===== src/rtl/seq_detector_param.sv =====
// -----------------------------------------------------------------------------
// seq_detector_param
//   Serial bit-pattern detector with a run-time loadable pattern. The state y is
//   the length of the longest pattern prefix that ends the accepted bit stream
//   (KMP-style), derived combinationally from the pattern register, y and x1.
//   Bits are accepted only when in_valid is high. Matches are counted in a
//   saturating counter.
//
// Parameters
//   PAT_W   : pattern length (2..16); pattern_in[PAT_W-1] is the first bit.
//   OVERLAP : 1 = a match continues from the pattern border, 0 = from empty.
//   MEALY   : 0 = registered z, 1 = combinational z.
//   CNT_W   : width of match_count.
//   Y_W     : width of y.
//
// Ports
//   clk         : clock, all state updates on posedge
//   reset       : synchronous active-high reset (highest priority)
//   x1          : serial data bit
//   in_valid    : qualifies x1; no state change when low
//   load        : load pattern_in and restart detection
//   pattern_in  : new pattern
//   y           : matched prefix length, 0..PAT_W-1
//   z           : match indication
//   match_count : saturating number of matches since reset
// -----------------------------------------------------------------------------
module seq_detector_param #(
  parameter int PAT_W   = 4,
  parameter int OVERLAP = 1,
  parameter int MEALY   = 0,
  parameter int CNT_W   = 8,
  parameter int Y_W     = $clog2(PAT_W)
) (
  input  logic             clk,
  input  logic             reset,
  input  logic             x1,
  input  logic             in_valid,
  input  logic             load,
  input  logic [PAT_W-1:0] pattern_in,
  output logic [Y_W-1:0]   y,
  output logic             z,
  output logic [CNT_W-1:0] match_count
);

  // One extra bit so the k prefix bits plus the new bit always fit.
  localparam int V_W = PAT_W + 1;

  // Longest j <= k+1 such that the first j pattern bits equal the last j bits
  // of (the k matched prefix bits followed by b). Prefixes are read from the
  // top of the pattern by shifting right; the candidate string is built with
  // the newest bit at the LSB so "last j bits" is a simple mask.
  function automatic int step_len(input logic [PAT_W-1:0] pat,
                                  input logic [Y_W-1:0]   k,
                                  input logic             b);
    logic [V_W-1:0] pv;
    logic [V_W-1:0] rcv;
    logic [V_W-1:0] mask;
    int             kk;
    int             best;
    pv   = {1'b0, pat};
    kk   = int'(k);
    rcv  = ((pv >> (PAT_W - kk)) << 1) | V_W'(b);
    best = 0;
    for (int j = 1; j <= PAT_W; j++) begin
      mask = (V_W'(1) << j) - V_W'(1);
      if ((j <= kk + 1) && ((rcv & mask) == (pv >> (PAT_W - j))))
        best = j;
    end
    return best;
  endfunction

  // Longest proper prefix of the pattern that is also a suffix of it.
  function automatic int border_len(input logic [PAT_W-1:0] pat);
    logic [V_W-1:0] pv;
    logic [V_W-1:0] mask;
    int             best;
    pv   = {1'b0, pat};
    best = 0;
    for (int j = 1; j < PAT_W; j++) begin
      mask = (V_W'(1) << j) - V_W'(1);
      if ((pv & mask) == (pv >> (PAT_W - j)))
        best = j;
    end
    return best;
  endfunction

  function automatic logic [CNT_W-1:0] sat_inc(input logic [CNT_W-1:0] c);
    return (&c) ? c : c + CNT_W'(1);
  endfunction

  logic [PAT_W-1:0] pat_q, pat_d;
  logic [Y_W-1:0]   y_q, y_d;
  logic [CNT_W-1:0] cnt_q, cnt_d;
  logic             match;
  int               k_nxt;

  always_comb begin
    pat_d = pat_q;
    y_d   = y_q;
    cnt_d = cnt_q;
    match = 1'b0;
    k_nxt = step_len(pat_q, y_q, x1);
    if (reset) begin
      // Register update handled in the sequential block; only gate the match.
      match = 1'b0;
    end else if (load) begin
      pat_d = pattern_in;
      y_d   = '0;
    end else if (in_valid) begin
      if (k_nxt == PAT_W) begin
        match = 1'b1;
        cnt_d = sat_inc(cnt_q);
        y_d   = (OVERLAP != 0) ? Y_W'(border_len(pat_q)) : '0;
      end else begin
        y_d   = Y_W'(k_nxt);
      end
    end
  end

  always_ff @(posedge clk) begin
    if (reset) begin
      pat_q <= '0;
      y_q   <= '0;
      cnt_q <= '0;
    end else begin
      pat_q <= pat_d;
      y_q   <= y_d;
      cnt_q <= cnt_d;
    end
  end

  generate
    if (MEALY != 0) begin : g_mealy
      assign z = match;
    end else begin : g_moore
      logic z_q;
      always_ff @(posedge clk) begin
        if (reset) z_q <= 1'b0;
        else       z_q <= match;
      end
      assign z = z_q;
    end
  endgenerate

  assign y           = y_q;
  assign match_count = cnt_q;

endmodule


===== config.mk =====
export PLATFORM = ihp-sg13g2
export DESIGN_NAME = seq_detector_param
export DESIGN_NICKNAME = d
export VERILOG_FILES = /design/src/rtl/seq_detector_param.sv
export SDC_FILE = /design/constraint.sdc
export NUM_CORES = 1
export LEC_CHECK = 0
export BUFFER_PORTS_ARGS = -buffer_cell sg13g2_buf_4
export CORE_AREA = 25 25 88 91
export DETAILED_ROUTE_END_ITERATION = 8
export DIE_AREA = 0 0 113 116
export GPL_ROUTABILITY_DRIVEN = 0
export PLACE_DENSITY_LB_ADDON = 0.08
export SKIP_CTS_REPAIR_TIMING = 1
export SYNTH_ARGS = -nofsm -noshare
export SYNTH_HDL_FRONTEND = slang
export SYNTH_SLANG_ARGS = --single-unit

===== constraint.sdc =====
create_clock -name clk -period 2.6 [get_ports clk]
set_input_delay 0.52 -clock clk [delete_from_list [all_inputs] [get_ports clk]]
set_output_delay 0.52 -clock clk [all_outputs]
set_load 0.01 [all_outputs]

== Yosys cells after proc, flatten, opt, wreduce, memory -nomap -nowiden ==
Index checks and enable logic that the tools add are counted.
Storage, ports and cells
  flip-flop bits (word level): 15
  input port bits: 9
  output and inout bits: 11
  word-level logic and storage cells: 41
Operators by class
  $add $sub $neg: 3
  magnitude comparators: 4
  eq/ne operators: 8
  shift-type cells: 1
  multiplexer cells: 9
  bitwise operators: 4
  reduce and logical (&&, ||, !) cells: 8
Operators with widths (count)
  3-bit by 32-bit <= comparator with 1-bit output (first input constant): 2
  2-bit by 32-bit <= comparator with 1-bit output (first input constant): 1
  4-bit by 32-bit right shift with 3-bit output: 1
  2-bit 2-to-1 mux: 5
  8-bit by 1-bit adder with 8-bit output (second input constant): 1
  8-bit AND reduction: 1
  3-bit equality test: 2
  2-bit equality test: 2
  4-bit equality test: 1
  1-bit logical AND: 4
  4-bit by 1-bit bitwise OR with 4-bit output: 1
  4-bit AND reduction: 1
  3-bit by 2-bit subtractor with 4-bit output (first input constant): 1
  2-bit by 1-bit adder with 3-bit output (second input constant): 1
  3-bit equality test (second input constant): 1
  3-bit <= comparator (first input constant): 1
  1-bit 2-to-1 mux: 3
  3-bit 2-to-1 mux: 1
  1-bit inverter: 3
  3-bit OR reduction: 1
  1-bit equality test: 2
  2-bit OR reduction: 1

== Depth between registers and ports, before layout ==
Gate-level depths: netlist of run 1.
  depth after elaboration: 11
  mapped depth: 6
  depth with buffers taken out: 5

== Worst setup path after synthesis of run 1 ==
No wires, ideal clock.
  kind: input-to-reg
  start point: in load
  end point: reg cnt_q[4] (netlist: match_count[4])
  setup time: 0.122 ns
  data arrival time: 1.205 ns
  data required time: 2.478 ns
  setup slack: 1.273 ns
  stages on the path: 6
  path buffers: 1
  cell sequence: buf_8 -> nand2b_2 -> nor4_2 -> nand3b_1 -> xor2_1 -> nor2_1
Between the ends
  longest elaborated chain between the ends: 2
Ends and longest elaborated chain
  start: declaration: line 38  | input logic load,
  1-bit inverter (no line)
  4-bit AND reduction (no line)
  end signal: assignment: line 128  | cnt_q <= cnt_d;
  end: declaration: line 93  | logic [CNT_W-1:0] cnt_q, cnt_d;
Every way passes these cells.
A chain may end at the register's enable or synchronous reset.

== Worst setup path in the final report of run 1 ==
  start point: in x1
  end point: reg cnt_q[6] (netlist: match_count[6])
Between the ends
  longest elaborated chain between the ends: 9
  elaborated cells between the ends (all ways): 15
  those cells by class: eq/ne (5); mux (4); bitwise (1); reduce/logical (5)
Ends and longest elaborated chain
  start: declaration: line 36  | input logic x1,
  4-bit by 1-bit bitwise OR with 4-bit output *: line 62  | rcv = ((pv >> (PAT_W - kk)) << 1) | V_W'(b);
  1-bit equality test: line 66  | if ((j <= kk + 1) && ((rcv & mask) == (pv >> (PAT_W - j))))
  1-bit logical AND: line 66
  1-bit 2-to-1 mux: line 66
  2-bit 2-to-1 mux (2 in series): line 66
  3-bit 2-to-1 mux *: line 66
  3-bit equality test *: line 110  | if (k_nxt == PAT_W) begin
  4-bit AND reduction (no line) *
Mark *: on every way between the ends. The rest lies on a longest branch, timed or not.

==> flow_metrics.py, run 1 <==
metrics = {
    "final_layout": {
        "fillers": 250,
        "utilization": 0.4683,
        "diodes": 0,
        "nets": 140,
        "drive_gt1_frac": 0.2154,
        "area_delta_synth_final_pct": 27.94,
    },
    "worst_setup_path": {
        "slowest_delay_ns": 0.22,
        "crit_family": "simple AND/OR/NAND/NOR gates",
        "path_class": "in2reg",
        "worstPathCellList": "buf_4 -> xor2_1 -> nor4_2 -> nor2b_2 -> nor2_1 -> nor3_1",
        "crit_arrival_ns": 1.28,
        "crit_fanout": 6,
        "required_ns": 2.65,
        "cp-end-kind": "flop",
        "crit_path_start_kind": "input port",
        "r2r_cells": 5,
        "cp_slowest_cell": "nor4_2",
        "crit_cells": 6,
        "path_buf_inv": 1,
    },
    "clock_network": {
        "clock_latency_ns": 0.18,
        "cts_tree": "done",
        "cts_buffer_depth": 2,
        "htree_levels": 2,
        "clock-sinks": 15,
        "cts_buffers": 5,
        "cts.clk_slew.worst_paths_ns": 0.05,
        "cts-root-buf": "buf_2",
    },
    "yosys": {
        "syn_area_um2": 1468,
        "synth.yosys.seq_area_share": 0.5006,
        "synthesis.instances": 91,
        "synthDistinctLibCells": 25,
        "ys_warn_count": 1,
        "ys_ff_latch": 15,
        "avgSynthCellArea_um2": 16.13,
    },
    "job": {
        "cap_violations": 0,
    },
    "global_route": {
        "use_metal2": 0.07173,
        "grtUsagemetal4": 0,
        "grt-ovfl-total": 0,
        "grtUsageTotal": 0.03155,
        "top_usage_layer": "Metal2",
        "grt_pass1_vias": 712,
        "grt_util_metal3": 0.05571,
        "antenna_found_initial": 0,
        "grt_pass1_wl_um": 4420,
        "grt_max_degree": 8,
    },
    "floorplan": {
        "dieArea_um2": 13110,
        "nWellTaps": 0,
        "pin_count": 20,
        "rows": 17,
        "die_h_um": 116,
        "core_um2": 4010,
        "start_util": 0.3661,
        "die_x_um": 113,
    },
    "detailed_routing": {
        "ant_nets": 0,
        "routed_via_density": 5.231,
        "post_drt_wl_per_cell_um": 20.37,
        "drc_errors": 0,
        "drt-total-wl_um": 2648,
        "drtIter0Drc": 43,
        "num_vias": 680,
        "drtPass1Iterations": 3,
    },
    "sta": {
        "fin_crit_ns": 1.228,
        "slew-limit-headroom": 0.9114,
        "setup_viol": 0,
        "final_max_slew_viol_count": 0,
        "rsz0062_at_grt": "false",
        "fmax_mhz": 814.6,
        "finClkSkew_ns": 0.006618,
        "worst_pin_slew_ns": 0.2221,
        "hold_viol_final": 0,
        "tns_ns": 0,
        "drv_fanout": 0,
        "holdWs_ns": 0.3172,
        "period_share": 0.4721,
    },
    "pwr": {
        "power_density_nw_per_um2": 233.3,
        "ir_worst_vdd_uv": 1416,
        "p_leak_nw": 139.6,
    },
    "worst_hold_path": {
        "hold-path-cell-count": 2,
        "hold_path.class": "reg2reg",
    },
    "placed_design": {
        "port_buffers": 19,
        "hpwl_um": 2081,
    },
    "run_status": {
        "outcome": "completed",
    },
}
[placed cells by master (no fill, tap or decap), types with 2 or more instances in the layout]
master,netlist,final
dfrbpq_1,15,15
xnor2_1,2,2
inv_1,4,5
nor2b_1,3,3
buf_2,1,5
o21ai_1,6,6
nand2_1,8,8
nand3_1,7,7
buf_4,0,19
nor2_1,6,6
a21oi_1,11,11
nand2b_1,6,6
tiehi,1,15
buf_1,0,2
and2_1,4,4
nor3_1,5,5
xor2_1,2,2
[worst register-to-register path, delay by kind of cell (launching register included)]
kind	cells	stage delay, ns
AND/OR/NAND/NOR	5	0.73
flip-flops	1	0.26
[Yosys cell counts, drive strengths merged]
cell    count  share of area
a21oi      11          0.068
a221oi      1         0.0099
and2        4          0.025
and3        1         0.0087
buf         2          0.022
dfrbpq     15           0.50
inv         4          0.015
mux2        1          0.012
nand2       8          0.040
nand2b      7          0.047
nand3       7          0.043
nand3b      1         0.0087
nor2        6          0.030
nor2b       4          0.027
nor3        5          0.031
nor4        1          0.015
o21ai       6          0.037
or2         1         0.0074
or3         1         0.0087
tiehi       1         0.0049
xnor2       2          0.020
xor2        2          0.020
[stage by stage]
stage | std cells | worst slack (ns) | power, mW | cell area [um2]
CTS | 130 | 1.382 | 0.4433 | 1878
global placement | 124 | 1.217 | 0.3515 | 1827
detailed placement | 124 | 1.189 | 0.3518 | 1827
floorplan | 105 | 1.273 | 0.3406 | 1569
finish | 130 | 1.372 | 0.4381 | 1878
global route | 130 | 1.322 | 0.4586 | 1878
[logic make-up (layout without fill, tap and decap cells)]
logic type / after synthesis / count (layout) / synth area share
simple gates: 46 / 46 / 0.2905
compound gates: 18 / 18 / 0.1150
flops: 15 / 15 / 0.5006
buf+inv: 6 / 31 / 0.03708
xor+xnor: 4 / 4 / 0.03956
other cells: 1 / 15 / 0.004944
mux: 1 / 1 / 0.01236
[sequential cells by signal (all words and copies together), names as in the netlist]
name	count
match_count	8
pat_q	4
y	2
z	1
[layout make-up]
cell class                      count  area, um2  share of cell area
Clock buffer                        5      45.36             0.02415
Clock inverter                      1      5.443            0.002899
Multi-Input combinational cell     69      671.3              0.3575
Timing Repair Buffer               21      290.3              0.1546
Tie cell                           15      108.9             0.05797
Sequential cell                    15      734.8              0.3913
Inverter                            4      21.77             0.01159
[worst paths after layout]
check | from | endpoint | slack, ns
worst min-delay path | pat_q[0] | pat_q[0] | 0.32
worst max register to register | y[0] | match_count[6] | 1.47
worst min register to register | pat_q[0] | pat_q[0] | 0.32
worst max-delay path | x1 | match_count[6] | 1.37
[metal layers]
metal   routed length (um)  vias up
Metal2                1304      291
Metal5                   0        -
Metal1                   -      382
Metal4                  39        0
Metal3                1304        7
[power by group]
part / internal, mW / total, mW / switching [mW]
Clock: 0.0391 / 0.0905 / 0.0513
Combinational: 0.0151 / 0.0279 / 0.0128
Sequential: 0.316 / 0.320 / 0.00378
Power figures use the tool's default switching activity.
==> inputs of run 2 (changes only) <==
clock period = 1.18 ns   (was 2.6 ns; I/O delays follow)
==> run 2 against run 1 <==
Against the previous run: final area rose by 1.5%; power increased by 120%; critical path type is now reg2reg; utilization is 0.72 points higher; clock-buffer cell count is the same; clock power up 120%; global-route usage is 0.16 points lower; critical path depth is 1 lower; highest routed layer unchanged.
==> flow_metrics.py, run 2 (same netlist as run 1, synthesis figures left out) <==
metrics = {
    "worst_setup_path": {
        "r2r_cells": 5,
        "crit_arrival_ns": 1.08,
        "crit_family": "simple AND/OR/NAND/NOR gates",
        "path_class": "reg2reg",
        "worstReg2RegEnd": "match_count[6]",
        "cp-end-kind": "flop",
        "crit_path_start_kind": "flop",
        "crit_start": "y[0]",
        "slowest_delay_ns": 0.25,
        "path_buf_inv": 0,
        "cp_slowest_cell": "nor4_2",
        "rrSetupSlack_ns": 0.15,
        "crit_fanout": 5,
        "worstPathCellList": "nand2_1 -> nor4_2 -> nor2b_2 -> nor2_1 -> nor3_1",
        "reg2reg_from": "y[0]",
        "required_ns": 1.23,
    },
    "clock_network": {
        "clock_latency_ns": 0.18,
        "cts_buffer_depth": 2,
        "clock-sinks": 15,
        "cts_tree": "done",
        "htree_levels": 2,
        "cts-root-buf": "buf_2",
        "cts_buffers": 5,
        "cts.clk_slew.worst_paths_ns": 0.05,
    },
    "detailed_routing": {
        "num_vias": 690,
        "routed_via_density": 5.149,
        "drt-total-wl_um": 2621,
        "drc_errors": 0,
        "drtPass1Iterations": 4,
        "drtIter0Drc": 27,
        "post_drt_wl_per_cell_um": 19.56,
        "ant_nets": 0,
    },
    "sta": {
        "slew-limit-headroom": 0.9156,
        "tns_ns": 0,
        "drv_fanout": 0,
        "rsz0062_at_grt": "false",
        "fmax_mhz": 973.5,
        "final_max_slew_viol_count": 0,
        "worst_pin_slew_ns": 0.2117,
        "finClkSkew_ns": 0.004370,
        "setup_slack_ns": 0.1528,
        "hold_viol_final": 0,
        "setup_viol": 0,
        "fin_crit_ns": 1.027,
        "period_share": 0.8705,
    },
    "pwr": {
        "p_leak_nw": 139.3,
        "ir_worst_vdd_uv": 3118,
        "power_density_nw_per_um2": 506.8,
    },
    "worst_hold_path": {
        "min_to": "pat_q[2]",
        "hold_path.class": "in2reg",
        "hold-path-cell-count": 2,
        "min-delay-start": "reset",
    },
    "final_layout": {
        "final_common_cell": "buf_4",
        "fillers": 253,
        "diodes": 0,
        "largest_reg_flops": 8,
        "area_delta_synth_final_pct": 29.91,
        "final_cell_mix": "19 x buf_4, 15 x dfrbpq_1, 15 x tiehi",
        "nets": 144,
        "drive_gt1_frac": 0.2090,
    },
    "floorplan": {
        "die_h_um": 116,
        "nWellTaps": 0,
        "die_x_um": 113,
        "core_um2": 4010,
        "pin_count": 20,
        "start_util": 0.3661,
        "dieArea_um2": 13110,
        "rows": 17,
    },
    "job": {
        "cap_violations": 0,
    },
    "global_route": {
        "grt-ovfl-total": 0,
        "grt_pass1_vias": 706,
        "grt_pass1_wl_um": 4262,
        "grtUsageTotal": 0.02990,
        "antenna_found_initial": 0,
        "grt_max_degree": 8,
    },
    "placed_design": {
        "place_worst_setup_slack_ns": 0.06565,
        "port_buffers": 19,
        "hpwl_um": 2153,
    },
    "run_status": {
        "outcome": "completed",
    },
}
run 2: power by group:
group | switching [mW] | internal (mW)
clock network | 0.114 | 0.0863
registers | 0.00614 | 0.696
logic | 0.0300 | 0.0339
run 2: cell type report:
type                    instances  area [um2]  share of cell area
flip-flops and latches         15       734.8              0.3853
multi-input cells              69       671.3              0.3520
repair buffers                 25       319.3              0.1675
tie cells                      15       108.9             0.05709
clock buffers                   5       45.36             0.02379
inverters                       4       21.77             0.01142
clock inverters                 1       5.443            0.002854
run 2: how the worst max path moves through the flow:
stage,endpoint,slack [ns],cells past startpoint
after global placement,match_count[4],0.09,6
after global routing,match_count[6],0.03,5
after floorplan,match_count[4],0.14,6
after detailed placement,match_count[6],0.07,6
after CTS,match_count[6],0.13,5
final,match_count[6],0.15,5
run 2: routing by layer:
layer	routed length (um)	vias up	track usage
Metal5	0	-	0
Metal4	28	0	0
Metal3	1240	4	0.05263
Metal2	1352	295	0.06821
Metal1	-	391	-
run 2: stage by stage:
step	power, mW	instance area [um2]	utilization	std cells	hold slack, ns
3_5_place_dp	0.7759	1856	0.4629	128	0.3053
5_1_grt	1.000	1907	0.4756	134	0.2003
6_report	0.9664	1907	0.4756	134	0.2056
3_3_place_gp	0.7752	1856	0.4629	128	0.3050
4_1_cts	0.9714	1907	0.4756	134	0.2008
2_1_floorplan	0.7505	1569	-	105	0.2899
run 2: worst register-to-register path, stage delays in order (launching register included):
cell,delay (ns)
dfrbpq_1,0.19
nand2_1,0.12
nor4_2,0.25
nor2b_2,0.20
nor2_1,0.05
nor3_1,0.09
